==> src/rtl/outr_pkg.sv <==
// -----------------------------------------------------------------------------
// outr_pkg
// Shared definitions for the OUTR serial transmitter: FSM state encoding and
// the idle level of the serial line.
// -----------------------------------------------------------------------------
package outr_pkg;

    // Transmit FSM states, 2-bit encoding
    typedef enum logic [1:0] {
        IDLE  = 2'd0,
        START = 2'd1,
        DATA  = 2'd2,
        STOP  = 2'd3
    } outr_state_e;

    // Level the serial line rests at between frames (mark)
    localparam logic TX_IDLE_LEVEL = 1'b1;

endpackage : outr_pkg

==> src/rtl/outr_baud_counter.sv <==
// -----------------------------------------------------------------------------
// outr_baud_counter
// Counts clk cycles within one serial bit period. Counts 0..CLKS_PER_BIT-1,
// wraps to 0 and flags bit_done during the terminal count cycle.
// Ports:
//   clk          system clock
//   reset_outr_n asynchronous active-low reset
//   clear        holds the counter at 0 (asserted while no frame is running)
//   bit_done     high in the last cycle of each bit period
// -----------------------------------------------------------------------------
module outr_baud_counter #(
    parameter int CLKS_PER_BIT = 16
) (
    input  logic clk,
    input  logic reset_outr_n,
    input  logic clear,
    output logic bit_done
);

    localparam int CW = (CLKS_PER_BIT > 1) ? $clog2(CLKS_PER_BIT) : 1;
    localparam logic [CW-1:0] TERM = CW'(CLKS_PER_BIT - 1);

    logic [CW-1:0] cnt_r;

    // Terminal-count tick; suppressed while held in clear
    assign bit_done = (~clear) & (cnt_r == TERM);

    // Baud counter: clear, wrap at terminal count, otherwise increment
    always_ff @(posedge clk or negedge reset_outr_n) begin
        if (!reset_outr_n) begin
            cnt_r <= {CW{1'b0}};
        end else if (clear) begin
            cnt_r <= {CW{1'b0}};
        end else if (cnt_r == TERM) begin
            cnt_r <= {CW{1'b0}};
        end else begin
            cnt_r <= cnt_r + {{(CW-1){1'b0}}, 1'b1};
        end
    end

endmodule : outr_baud_counter

==> src/rtl/outr_serial_tx.sv <==
// -----------------------------------------------------------------------------
// outr_serial_tx
// Output register (OUTR) and serial transmitter of the basic computer. An OUT
// instruction loads OUTR and clears FGO; the character is then sent as one
// start bit, WIDTH data bits LSB first and one stop bit. FGO returns to 1 on
// the edge that ends the stop bit.
// Ports:
//   clk          system clock
//   reset_outr_n asynchronous active-low reset
//   write_outr   OUT strobe (single cycle), accepted only while fgo=1
//   DATA_outr    character to load (AC low bits)
//   ien          interrupt enable
//   op_of_outr   current OUTR contents (kept after the frame is sent)
//   fgo          output flag, 1 = ready for a new character
//   irq_out      ien & fgo
//   tx           registered serial line, idles high
//   busy         ~fgo
// -----------------------------------------------------------------------------
module outr_serial_tx
    import outr_pkg::*;
#(
    parameter int WIDTH        = 8,
    parameter int CLKS_PER_BIT = 16
) (
    input  logic             clk,
    input  logic             reset_outr_n,
    input  logic             write_outr,
    input  logic [WIDTH-1:0] DATA_outr,
    input  logic             ien,
    output logic [WIDTH-1:0] op_of_outr,
    output logic             fgo,
    output logic             irq_out,
    output logic             tx,
    output logic             busy
);

    localparam int IW = (WIDTH > 1) ? $clog2(WIDTH) : 1;
    localparam logic [IW-1:0] LAST_IDX = IW'(WIDTH - 1);

    outr_state_e      state_r, state_next_s;
    logic [WIDTH-1:0] outr_r, outr_next_s;
    logic [IW-1:0]    idx_r, idx_next_s, idx_inc_s;
    logic             fgo_r, fgo_next_s;
    logic             tx_r, tx_next_s;
    logic             bit_done_s;
    logic             baud_clear_s;

    // Baud timing only runs while a frame is in flight
    assign baud_clear_s = (state_r == IDLE);

    outr_baud_counter #(
        .CLKS_PER_BIT (CLKS_PER_BIT)
    ) u_baud (
        .clk          (clk),
        .reset_outr_n (reset_outr_n),
        .clear        (baud_clear_s),
        .bit_done     (bit_done_s)
    );

    assign idx_inc_s = idx_r + {{(IW-1){1'b0}}, 1'b1};

    // Next-state logic; tx_next is the level of the period being entered so
    // the registered tx changes on the same edge as the state
    always_comb begin
        state_next_s = state_r;
        outr_next_s  = outr_r;
        idx_next_s   = idx_r;
        fgo_next_s   = fgo_r;
        tx_next_s    = tx_r;
        case (state_r)
            IDLE: begin
                if (write_outr && fgo_r) begin
                    outr_next_s  = DATA_outr;
                    fgo_next_s   = 1'b0;
                    state_next_s = START;
                    tx_next_s    = 1'b0;
                end else begin
                    tx_next_s    = TX_IDLE_LEVEL;
                end
            end
            START: begin
                if (bit_done_s) begin
                    state_next_s = DATA;
                    idx_next_s   = {IW{1'b0}};
                    tx_next_s    = outr_r[0];
                end else begin
                    tx_next_s    = 1'b0;
                end
            end
            DATA: begin
                if (bit_done_s) begin
                    if (idx_r == LAST_IDX) begin
                        state_next_s = STOP;
                        tx_next_s    = TX_IDLE_LEVEL;
                    end else begin
                        idx_next_s   = idx_inc_s;
                        tx_next_s    = outr_r[idx_inc_s];
                    end
                end else begin
                    tx_next_s = outr_r[idx_r];
                end
            end
            STOP: begin
                if (bit_done_s) begin
                    state_next_s = IDLE;
                    fgo_next_s   = 1'b1;
                end else begin
                    fgo_next_s   = 1'b0;
                end
                tx_next_s = TX_IDLE_LEVEL;
            end
            default: begin
                state_next_s = IDLE;
                fgo_next_s   = 1'b1;
                tx_next_s    = TX_IDLE_LEVEL;
            end
        endcase
    end

    // State, OUTR, flag, bit index and line registers
    always_ff @(posedge clk or negedge reset_outr_n) begin
        if (!reset_outr_n) begin
            state_r <= IDLE;
            outr_r  <= {WIDTH{1'b0}};
            idx_r   <= {IW{1'b0}};
            fgo_r   <= 1'b1;
            tx_r    <= TX_IDLE_LEVEL;
        end else begin
            state_r <= state_next_s;
            outr_r  <= outr_next_s;
            idx_r   <= idx_next_s;
            fgo_r   <= fgo_next_s;
            tx_r    <= tx_next_s;
        end
    end

    assign op_of_outr = outr_r;
    assign fgo        = fgo_r;
    assign tx         = tx_r;
    assign busy       = ~fgo_r;
    assign irq_out    = ien & fgo_r;

endmodule : outr_serial_tx

==> config.mk <==
export PLATFORM = ihp-sg13g2
export DESIGN_NAME = outr_serial_tx
export DESIGN_NICKNAME = d
export VERILOG_FILES = /design/src/rtl/outr_pkg.sv /design/src/rtl/outr_baud_counter.sv /design/src/rtl/outr_serial_tx.sv
export SDC_FILE = /design/constraint.sdc
export NUM_CORES = 1
export LEC_CHECK = 0
export ABC_AREA = 1
export BUFFER_PORTS_ARGS = -buffer_cell sg13g2_buf_2
export CAP_MARGIN = 20
export CORE_MARGIN = 20
export CORE_UTILIZATION = 48
export CTS_BUF_LIST = sg13g2_buf_16
export CTS_CLUSTER_DIAMETER = 50
export DETAILED_ROUTE_END_ITERATION = 12
export PLACE_DENSITY = 0.75
export SLEW_MARGIN = 20
export SYNTH_ARGS = -nofsm -noshare
export SYNTH_HDL_FRONTEND = slang
export SYNTH_HIERARCHICAL = 1
export SYNTH_SLANG_ARGS = --single-unit
==> constraint.sdc <==
create_clock -name clk -period 1 [get_ports clk]
set_input_delay 0.05 -clock clk [delete_from_list [all_inputs] [get_ports clk]]
set_output_delay 0.05 -clock clk [all_outputs]
set_load 0.01 [all_outputs]
==> out/qor.yml, run 1 <==
outcome:
  status: "completed"
detailed_routing:
  vias_per_cell: 5.63
  num_vias: 873
  drtIter0Drc: 24
  drtAntennaViolNets: 0
  wirelength_mm: 3.34
  wl_per_cell_um: 21.5
  route.detailed.drc: 0
  drt_pass1_iterations: 4
logic_synthesis:
  seq_area_frac_synth_pct: 50.3
  synthMuxAreaShare_pct: 7.84
  syn_inst: 116
  yosys_most_used_dff: "dfrbpq_1"
  syn_area_per_cell_um2: 16.0
  yosysTopAreaCell: "dfrbpq_1"
  synth_comb_area_leader: "simple AND/OR/NAND/NOR gates"
  synth_compound_area_share_pct: 8.82
  ys_warn_count: 4
  synth_top_area_share_pct: 50.3
  yosysMostFrequentCell: "nand2_1"
  synth_seq_cells: 19
  synthDistinctLibCells: 20
  synth_area_leaders: "dfrbpq_1 (50%), nand2_1 (11%), mux2_1 (7.8%), nand3_1 (3.9%), nor2_2 (2.9%)"
  synth_nets: 128
  synthesis.area_um2: 1850
  synth_xor_area_share_pct: 0.784
  ys_top_cells_by_count: "nand2_1 (27), dfrbpq_1 (19), inv_1 (9)"
  synth-simple-area-share_pct: 27.1
setup_path:
  path_max_fanout: 4
  worstSetupPathType: "flop to flop"
  timing.rr.start: "u_baud/cnt_r[1]$_DFF_PN0_"
  max_stage_delay_ns: 0.19
  worstPathArrival_ns: 0.94
  start_kind: "flop"
  cp_slowest_cell: "dfrbpq_2"
  reg2reg_depth: 9
  crit_path_end_kind: "flop"
  r2r_end: "idx_r[1]$_DFFE_PN0P_"
  critPathRequiredTime_ns: 1.01
  worstPathCellList: "nand2_2, nor2b_2, nand2_2, nor2_2, inv_2, a21oi_2, inv_2, a21oi_2, o21ai_1"
  rrSetupSlack_ns: 0.07
timing:
  finalCritPeriodShare_pct: 92.5
  min_period_ns: 0.925
  hold_viol: 0
  fmax_mhz: 1080
  drv_fanout: 0
  drv_slew: 0
  finalSetupViolations: 0
  tightest_slew_ns: 0.229
  hold_slack_ns: 0.111
  fin_skew_ns: 0.000934
  relSlewSlack_pct: 90.9
  rsz0062_at_grt: "false"
cells_and_area:
  drive_gt1_share_pct: 34.8
  post-route-util_pct: 67.8
  n_fill_cell: 182
  instances_no_fill: 155
  diodes: 0
  seq_area_um2: 938
  multi_input_comb_area_um2: 827
  syn2layout_area_growth_pct: 28.5
  nNetsFinal: 168
cts:
  h-tree-depth: 2
  clock_latency_ns: 0.13
  clock-sinks: 19
  cts_buffers: 5
  cts.clk_slew.worst_paths_ns: 0.02
  cts_root_buffer: "buf_16"
  clockBufferDepth: 2
  hold_buffers: 0
  cts_tree: "built"
placed_design:
  placed_cells: 146
  numPortBuffers: 23
  gp_congestion: 0.535
  dp_hpwl_mm: 2.67
pwr:
  p_leak_nw: 87.4
  p_sw_w: 0.000256
  pwr-share-comb_pct: 1.3
  internal-power_w: 0.00175
  p_clk_share_pct: 48.6
  seq_power_share_pct: 50.2
  ir_drop_uv: 8570
  power_switching_share_pct: 12.8
  power_density_nw_per_um2: 842
global_routing:
  grt_pass1_vias: 872
  grt_max_degree: 9
  antenna_found_initial: 0
  grt_pass1_wl_mm: 5.54
  track_usage_pct: 4.87
  grt_overflow_total: 0
floorplan:
  n_tap_cell: 0
  die_h_um: 102
  core_area_um2: 3510
  initial_utilization_pct: 52.7
  num_io_pins: 24
  die_w_um: 102
  die_area_um2: 10400
  rows: 15
min_path:
  worstHoldPathType: "input pin to asynchronous set/reset pin"
job:
  cap_violations: 0
## through the flow
step                       TNS, ns  setup slack [ns]  cell area, um^2  total power (W)
after detailed placement  -0.00850          -0.00850             2110          0.00104
after global routing             0            0.0113             2380          0.00205
after floorplan                  0            0.0261             1850          0.00101
after global placement           0            0.0205             2110          0.00103
final                            0            0.0749             2380          0.00200
after CTS                        0            0.0373             2350          0.00202
## layout make-up
class | instances | share of cell area, %
multi-input combinational | 83 | 34.8
clock inverter | 1 | 0.229
clock buffer | 5 | 9.53
timing repair buffer | 34 | 12.5
sequential | 19 | 39.4
inverter | 13 | 3.51
## flip-flops by register name, summed over array words and instances (netlist names)
register	flops
fgo	1
op_of_outr	8
tx	1
state_r	2
u_baud/cnt_r	4
idx_r	3
## critical path: cells and delay by family, from the launching register on
family | cells | cell delay [ns]
simple gates | 4 | 0.30
compound gates | 3 | 0.22
flops | 1 | 0.19
buf+inv | 2 | 0.10
## layer usage
layer | share of wire, % | global-route usage, % | wire (um)
Metal2 | 55 | 13.0 | 1840
Metal4 | 1.9 | 0 | 62
Metal3 | 42 | 7.28 | 1410
Metal5 | 0.48 | 0 | 16
## power by group through the flow
stage	clock (W)	combinational, W	sequential (W)
6_report	0.000973	0.0000251	0.00100
5_1_grt	0.00101	0.0000281	0.00100
4_1_cts	0.000988	0.0000258	0.00100
3_5_place_dp	0	0.0000258	0.00101
3_3_place_gp	0	0.0000250	0.00101
2_1_floorplan	0	0.000000806	0.00101
## logic make-up after synthesis
family	Yosys count
flops	19
xor+xnor	1
mux	8
simple gates	59
buf+inv	14
compound gates	15
## placed cells by master (no fill, tap or decap), types with 5 or more instances in the layout
cell type and count:
buf_1 9, buf_16 5, buf_2 24, dfrbpq_1 15, inv_1 9, mux2_1 8, nand2_1 27, nand3_1 8
nor2_2 6, nor2b_1 6
## what timing repair did
item	4_1_cts	5_1_grt
setup endpoints to repair	2	5
pin swaps	0	1
gates resized for setup	1	6
endpoints found under the hold margin	0	0
setup buffers	0	3
## worst max path at each step
stage	from	end	slack (ns)	cells after the start
3_5_place_dp	u_baud/cnt_r[2]$_DFF_PN0_	idx_r[1]$_DFFE_PN0P_	-0.009	8
2_1_floorplan	u_baud/cnt_r[0]$_DFF_PN0_	idx_r[1]$_DFFE_PN0P_	0.03	9
3_3_place_gp	u_baud/cnt_r[1]$_DFF_PN0_	idx_r[1]$_DFFE_PN0P_	0.02	9
4_1_cts	u_baud/cnt_r[2]$_DFF_PN0_	idx_r[1]$_DFFE_PN0P_	0.04	8
6_report	u_baud/cnt_r[1]$_DFF_PN0_	idx_r[1]$_DFFE_PN0P_	0.07	9
5_1_grt	u_baud/cnt_r[0]$_DFF_PN0_	idx_r[1]$_DFFE_PN0P_	0.01	9
No activity file was read; power rests on OpenSTA's default activity.
==> run 2, diff against run 1 <==
--- a/config.mk
+++ b/config.mk
@@ -13,6 +13,7 @@
 export CTS_BUF_LIST = sg13g2_buf_16
 export CTS_CLUSTER_DIAMETER = 50
 export DETAILED_ROUTE_END_ITERATION = 12
+export MAX_ROUTING_LAYER = Metal4
 export PLACE_DENSITY = 0.75
 export SLEW_MARGIN = 20
 export SYNTH_ARGS = -nofsm -noshare
==> run 2 against run 1 <==
  * Sequential cell count is the same
  * Register-to-register slack is essentially flat
  * Via count grew 1.1%
  * Die area is the same
  * Final area is the same
  * Non-clock buffer count is the same
  * Largest cell class unchanged
  * First-iteration DRC count grew 58%
  * Wire length grew 0.45%
  * Critical path depth shrank 2
  * Worst hold slack is essentially flat
  * Largest power group unchanged
==> out/qor.yml, run 2 (synthesis results as in run 1) <==
cts:
  cts_tree: "built"
  clock-sinks: 19  # unchanged
  clockBufferDepth: 2  # unchanged
  clock_latency_ns: 0.13  # about the same
  cts_buffers: 5  # unchanged
  cts.clk_slew.worst_paths_ns: 0.02  # about the same
  cts_root_buffer: "buf_16"
  h-tree-depth: 2  # unchanged
placed_design:
  dp_hpwl_mm: 2.67  # unchanged
  gp_congestion: 0.664  # +24%
  dpl-instance-area_um2: 2110  # unchanged
  numPortBuffers: 23  # unchanged
  pre_cts_ws_ns: -0.00850  # unchanged
pwr:
  power_density_nw_per_um2: 840  # -0.16%
  seq_power_share_pct: 50.2  # about the same
  p_sw_w: 0.000253  # -1.2%
  p_clk_share_pct: 48.5  # about the same
  p_leak_nw: 87.4  # unchanged
  internal-power_w: 0.00175  # about the same
  ir_drop_uv: 8520  # -0.58%
  power_switching_share_pct: 12.7  # -0.13 points
  pwr-share-comb_pct: 1.2  # about the same
  fin_total_pwr_w: 0.00200  # -0.16%
min_path:
  worstHoldPathType: "input pin to asynchronous set/reset pin"
global_routing:
  antenna_found_initial: 0  # unchanged
  grt_pass1_wl_mm: 5.49  # -0.92%
  grt_pass1_vias: 884  # +1.4%
  grt_overflow_total: 0  # unchanged
  grt_max_degree: 9  # unchanged
  track_usage_pct: 6.77  # +1.9 points
setup_path:
  r2r_end: "idx_r[1]$_DFFE_PN0P_"
  timing.rr.start: "state_r[1]$_DFFE_PN0P_"
  rrSetupSlack_ns: 0.07  # about the same
  cp_slowest_cell: "dfrbpq_1"
  max_stage_delay_ns: 0.23  # +0.04 ns
  worstPathArrival_ns: 0.94  # about the same
  crit_path_end_kind: "flop"
  worstSetupPathType: "flop to flop"
  start_kind: "flop"
  worstPathCellList: "inv_2, nor2_2, nand2_2, a21oi_2, inv_2, a21oi_2, o21ai_1"
  reg2reg_depth: 7  # -2
  path_max_fanout: 5  # +1
  critPathRequiredTime_ns: 1.01  # about the same
cells_and_area:
  nNetsFinal: 168  # unchanged
  drive_gt1_share_pct: 34.8  # unchanged
  syn2layout_area_growth_pct: 28.5  # unchanged
  n_fill_cell: 182  # unchanged
  most-common-layout-cells: "nand2_1 (27), buf_2 (24), dfrbpq_1 (15)"
  fin_area_um2: 2380  # unchanged
  largest_register_ffs: 8  # unchanged
  layout_commonest_cell: "nand2_1"
  diodes: 0  # unchanged
timing:
  rsz0062_at_grt: "false"
  fin_ws_ns: 0.0729  # -0.00196 ns
  fin_skew_ns: 0.000452  # -0.000482 ns
  fmax_mhz: 1080  # -0.21%
  min_period_ns: 0.927  # +0.00196 ns
  finalCritPeriodShare_pct: 92.7  # +0.20 points
  setup-tns-final_ns: 0  # unchanged
  relSlewSlack_pct: 91.1  # +0.26 points
  hold_viol: 0  # unchanged
  finalSetupViolations: 0  # unchanged
  drv_slew: 0  # unchanged
  drv_fanout: 0  # unchanged
  tightest_slew_ns: 0.223  # -0.00651 ns
floorplan:
  rows: 15  # unchanged
  core_area_um2: 3510  # unchanged
  n_tap_cell: 0  # unchanged
  num_io_pins: 24  # unchanged
  initial_utilization_pct: 52.7  # unchanged
  die_area_um2: 10400  # unchanged
  die_h_um: 102  # unchanged
  die_w_um: 102  # unchanged
detailed_routing:
  route.detailed.drc: 0  # unchanged
  drtAntennaViolNets: 0  # unchanged
  vias_per_cell: 5.70  # +1.1%
  num_vias: 883  # +1.1%
  drtIter0Drc: 38  # +58%
  wl_per_cell_um: 21.6  # +0.45%
  drt_pass1_iterations: 4  # unchanged
  wirelength_mm: 3.35  # +0.45%
job:
  cap_violations: 0  # unchanged
outcome:
  status: "completed"
==> run 2: cell counts in the layout (fill, tap and decap cells not counted) <==
No cell type changed its count.
==> run 2: area by class of cell <==
class / instances / area [um^2] / area share (%)
multi-input cells: 83 / 827 / 34.8
clock buffers: 5 / 227 / 9.53
repair buffers: 34 / 298 / 12.5
flip-flops and latches: 19 / 938 / 39.4
clock inverters: 1 / 5.44 / 0.229
inverters: 13 / 83.5 / 3.51
==> run 2: worst max-delay path, delay by kind of cell (launching register included) <==
family          cells  cell delay (ns)
flops               1             0.23
compound gates      3             0.23
buf+inv             2             0.12
simple gates        2             0.23
==> run 2: metrics by stage <==
stage | utilization [%] | hold slack (ns) | cells
floorplan | - | 0.147 | 116
global placement | 60.1 | 0.242 | 146
detailed placement | 60.1 | 0.244 | 146
CTS | 66.8 | 0.103 | 152
global route | 67.8 | 0.108 | 155
finish | 67.8 | 0.111 | 155
==> run 2: per-layer routing <==
metal   vias up  GRT usage, %  routed length [um]
Metal2      394          12.7                1850
Metal1      469             -                   -
Metal3       20          7.35                1450
Metal4        0             0                  56
Metal5        -             -                   0
==> run 2: power by group through the flow <==
stage | registers (W) | clock network (W) | logic [W]
finish | 0.00100 | 0.000970 | 0.0000250
global route | 0.00100 | 0.00101 | 0.0000280
CTS | 0.00100 | 0.000988 | 0.0000258
detailed placement | 0.00101 | 0 | 0.0000258
global placement | 0.00101 | 0 | 0.0000250
floorplan | 0.00101 | 0 | 0.000000806
==> run 2: worst max-delay path by stage <==
stage	from	end
2_1_floorplan	u_baud/cnt_r[0]$_DFF_PN0_	idx_r[1]$_DFFE_PN0P_
3_3_place_gp	u_baud/cnt_r[1]$_DFF_PN0_	idx_r[1]$_DFFE_PN0P_
3_5_place_dp	u_baud/cnt_r[2]$_DFF_PN0_	idx_r[1]$_DFFE_PN0P_
4_1_cts	u_baud/cnt_r[2]$_DFF_PN0_	idx_r[1]$_DFFE_PN0P_
5_1_grt	u_baud/cnt_r[0]$_DFF_PN0_	idx_r[1]$_DFFE_PN0P_
6_report	state_r[1]$_DFFE_PN0P_	idx_r[1]$_DFFE_PN0P_
==> run 2: repair_timing <==
item                       CTS  global route
hold buffers                 0             0
pin swaps                    0             1
setup buffers                0             3
setup endpoints to repair    2             5
gates resized for setup      1             6
gates cloned                 0             0
==> run 3, diff against run 2 <==
--- a/config.mk
+++ b/config.mk
@@ -5,14 +5,13 @@
 export SDC_FILE = /design/constraint.sdc
 export NUM_CORES = 1
 export LEC_CHECK = 0
-export ABC_AREA = 1
 export BUFFER_PORTS_ARGS = -buffer_cell sg13g2_buf_2
 export CAP_MARGIN = 20
-export CORE_MARGIN = 20
-export CORE_UTILIZATION = 48
+export CORE_AREA = 20 20 83 86
 export CTS_BUF_LIST = sg13g2_buf_16
 export CTS_CLUSTER_DIAMETER = 50
 export DETAILED_ROUTE_END_ITERATION = 12
+export DIE_AREA = 0 0 103 106
 export MAX_ROUTING_LAYER = Metal4
 export PLACE_DENSITY = 0.75
 export SLEW_MARGIN = 20
==> run 3 against run 2 <==
  * Count of clock-buffer cells in the layout is the same
  * Setup slack got worse by 0.018 ns
  * Critical endpoint is now idx_r[2]$_DFFE_PN0P_
  * Fmax down 1.9%
  * Utilization shrank 5.0 points
  * Largest power group unchanged
  * Power up 1.9%
  * Combinational power rose by 14%
  * Clock skew about the same
==> out/qor.yml, run 3 <==
outcome:
  status: "completed"
detailed_routing:
  num_vias: 746  # -16%
  route.detailed.drc: 0  # unchanged
  wl_per_cell_um: 24.0  # +11%
  wirelength_mm: 3.24  # -3.3%
  drt_pass1_iterations: 4  # unchanged
  vias_per_cell: 5.53  # -3.0%
  drtIter0Drc: 39  # +2.6%
  drtAntennaViolNets: 0  # unchanged
cts:
  cts.clk_slew.worst_paths_ns: 0.02  # about the same
  cts_tree: "built"
  cts_root_buffer: "buf_16"
  clockBufferDepth: 2  # unchanged
  clock_latency_ns: 0.13  # about the same
  cts_buffers: 5  # unchanged
  h-tree-depth: 2  # unchanged
  clock-sinks: 19  # unchanged
logic_synthesis:
  yosysTopAreaCell: "dfrbpq_1"
  synth_comb_area_leader: "multiplexers"
  synth_area_leaders: "dfrbpq_1 (50%), mux2_1 (12%), mux4_1 (6.1%), buf_16 (4.9%), nand2_1 (3.5%)"
  yosysMostFrequentCell: "dfrbpq_1"
  synthDistinctLibCells: 23  # +15%
  synthMuxAreaShare_pct: 18.8  # +11 points
  synth_nets: 104  # -19%
  synthesis.area_um2: 1870  # +0.98%
  seq_area_frac_synth_pct: 49.8  # -0.49 points
  synth_xor_area_share_pct: 3.11  # +2.3 points
  synth_seq_cells: 19  # unchanged
  syn_inst: 92  # -21%
  ys_warn_count: 4  # unchanged
  synth_compound_area_share_pct: 6.40  # -2.4 points
  ys_top_cells_by_count: "dfrbpq_1 (19), mux2_1 (12), nand2_1 (9)"
  synth_top_area_share_pct: 49.8  # -0.49 points
  yosys_most_used_dff: "dfrbpq_1"
  synth-simple-area-share_pct: 13.3  # -14 points
  syn_area_per_cell_um2: 20.3  # +27%
setup_path:
  start_kind: "flop"
  worstSetupPathType: "flop to flop"
  crit_path_end_kind: "flop"
  worstPathArrival_ns: 0.95  # about the same
  critPathRequiredTime_ns: 1.00  # about the same
  path_max_fanout: 2  # -3
timing:
  finalCritPeriodShare_pct: 94.5  # +1.8 points
  relSlewSlack_pct: 93.5  # +2.4 points
  min_period_ns: 0.945  # +0.0177 ns
  fin_skew_ns: 0.000833  # +0.000381 ns
  tightest_slew_ns: 0.162  # -0.0608 ns
  rsz0062_at_grt: "true"
  drv_slew: 0  # unchanged
  drv_fanout: 0  # unchanged
  fmax_mhz: 1060  # -1.9%
  finalSetupViolations: 0  # unchanged
  hold_viol: 0  # unchanged
floorplan:
  initial_utilization_pct: 49.5  # -3.2 points
  die_w_um: 103  # +0.89%
  die_h_um: 106  # +3.8%
  core_area_um2: 3770  # +7.5%
  n_tap_cell: 0  # unchanged
  num_io_pins: 24  # unchanged
  rows: 16  # +1
  die_area_um2: 10900  # +4.7%
pwr:
  p_clk_share_pct: 48.3  # -0.2 points
  internal-power_w: 0.00178  # +1.7%
  power_switching_share_pct: 12.8  # +0.18 points
  p_sw_w: 0.000262  # +3.4%
  fin_total_pwr_w: 0.00204  # +1.9%
  pwr-share-comb_pct: 1.4  # +0.2 points
  ir_drop_uv: 7210  # -15%
  seq_power_share_pct: 50.3  # about the same
  p_leak_nw: 105  # +20%
  power_density_nw_per_um2: 860  # +2.4%
global_routing:
  grt_overflow_total: 0  # unchanged
  grt_pass1_vias: 818  # -7.5%
  antenna_found_initial: 0  # unchanged
  track_usage_pct: 6.27  # -0.50 points
  grt_max_degree: 9  # unchanged
  grt_pass1_wl_mm: 5.23  # -4.8%
job:
  cap_violations: 0  # unchanged
cells_and_area:
  most-common-layout-cells: "buf_2 (25), dfrbpq_1 (15), buf_1 (14)"
  diodes: 0  # unchanged
  syn2layout_area_growth_pct: 26.7
  layout_commonest_cell: "buf_2"
  post-route-util_pct: 62.7  # -5.0 points
  drive_gt1_share_pct: 31.1  # -3.7 points
  n_fill_cell: 190  # +4.4%
  nNetsFinal: 146  # -13%
  largest_register_ffs: 8  # unchanged
placed_design:
  gp_congestion: 0.631  # -5.0%
  numPortBuffers: 23  # unchanged
  dp_hpwl_mm: 2.51  # -6.1%
min_path:
  worstHoldPathType: "input pin to flop"
[run 3: worst max-delay path, stage by stage, from the launching register on]
cell	delay [ns]
dfrbpq_1	0.17
nand3_1	0.12
nor3_2	0.10
nand3_1	0.10
or2_1	0.15
nor2b_2	0.10
o21ai_1	0.07
[run 3: layer usage]
metal   GRT usage (%)  routed length, um
Metal2           12.3               1930
Metal3           6.42               1280
Metal4              0                 33
Metal5              -                  0
[run 3: what timing repair did]
item                       4_1_cts  5_1_grt
hold endpoints to repair         0        0
hold buffers                     0        0
setup endpoints to repair        0        5
resized for setup                0        9
setup buffers                    0        3
[run 3: worst paths after layout]
| check | from | endpoint | slack, ns | cells after the start |
|---|---|---|---|---|
| setup / recovery | u_baud/cnt_r[0]$_DFF_PN0_ | idx_r[2]$_DFFE_PN0P_ | 0.06 | 6 |
| hold / removal | DATA_outr[3] | op_of_outr[3]$_DFFE_PN0P_ | 0.11 | 2 |
| setup reg to reg | u_baud/cnt_r[0]$_DFF_PN0_ | idx_r[2]$_DFFE_PN0P_ | 0.06 | 6 |
| hold reg to reg | op_of_outr[6]$_DFFE_PN0P_ | op_of_outr[6]$_DFFE_PN0P_ | 0.35 | 1 |
| max in group asynchronous | reset_outr_n | op_of_outr[7]$_DFFE_PN0P_ | 0.64 | 2 |
| min in group asynchronous | reset_outr_n | state_r[0]$_DFFE_PN0P_ | 0.13 | 1 |
[run 3: through the flow]
stage | instance area, um^2 | instances | setup TNS (ns) | setup WS [ns] | hold WS [ns]
floorplan | 1870 | 92 | 0 | 0.0108 | 0.147
global placement | 2070 | 124 | 0 | 0.0667 | 0.241
detailed placement | 2070 | 124 | 0 | 0.0283 | 0.243
CTS | 2310 | 132 | 0 | 0.0101 | 0.103
global route | 2370 | 135 | -0.0995 | -0.0378 | 0.105
finish | 2370 | 135 | 0 | 0.0552 | 0.109
[run 3: power groups by stage]
stage	logic (W)	clock network [W]	registers [W]
finish	0.0000284	0.000984	0.00103
detailed placement	0.0000288	0	0.00103
global placement	0.0000275	0	0.00103
floorplan	0.00000256	0	0.00103
global route	0.0000310	0.00103	0.00102
CTS	0.0000288	0.00100	0.00102
[run 3: area by class of cell]
| type | count | area (um^2) | share of cell area, % |
|---|---|---|---|
| Sequential cell | 19 | 938 | 39.6 |
| Multi-Input combinational cell | 61 | 797 | 33.6 |
| Timing Repair Buffer | 41 | 357 | 15.1 |
| Clock buffer | 5 | 227 | 9.58 |
| Inverter | 6 | 32.7 | 1.38 |
| Clock inverter | 3 | 16.3 | 0.690 |
[run 3: cell families (layout without fill, tap and decap cells)]
group           count (synthesis)  count (layout)
simple gates                   30              30
flops                          19              19
mux                            16              16
buf+inv                        12              55
compound gates                 11              11
xor+xnor                        4               4
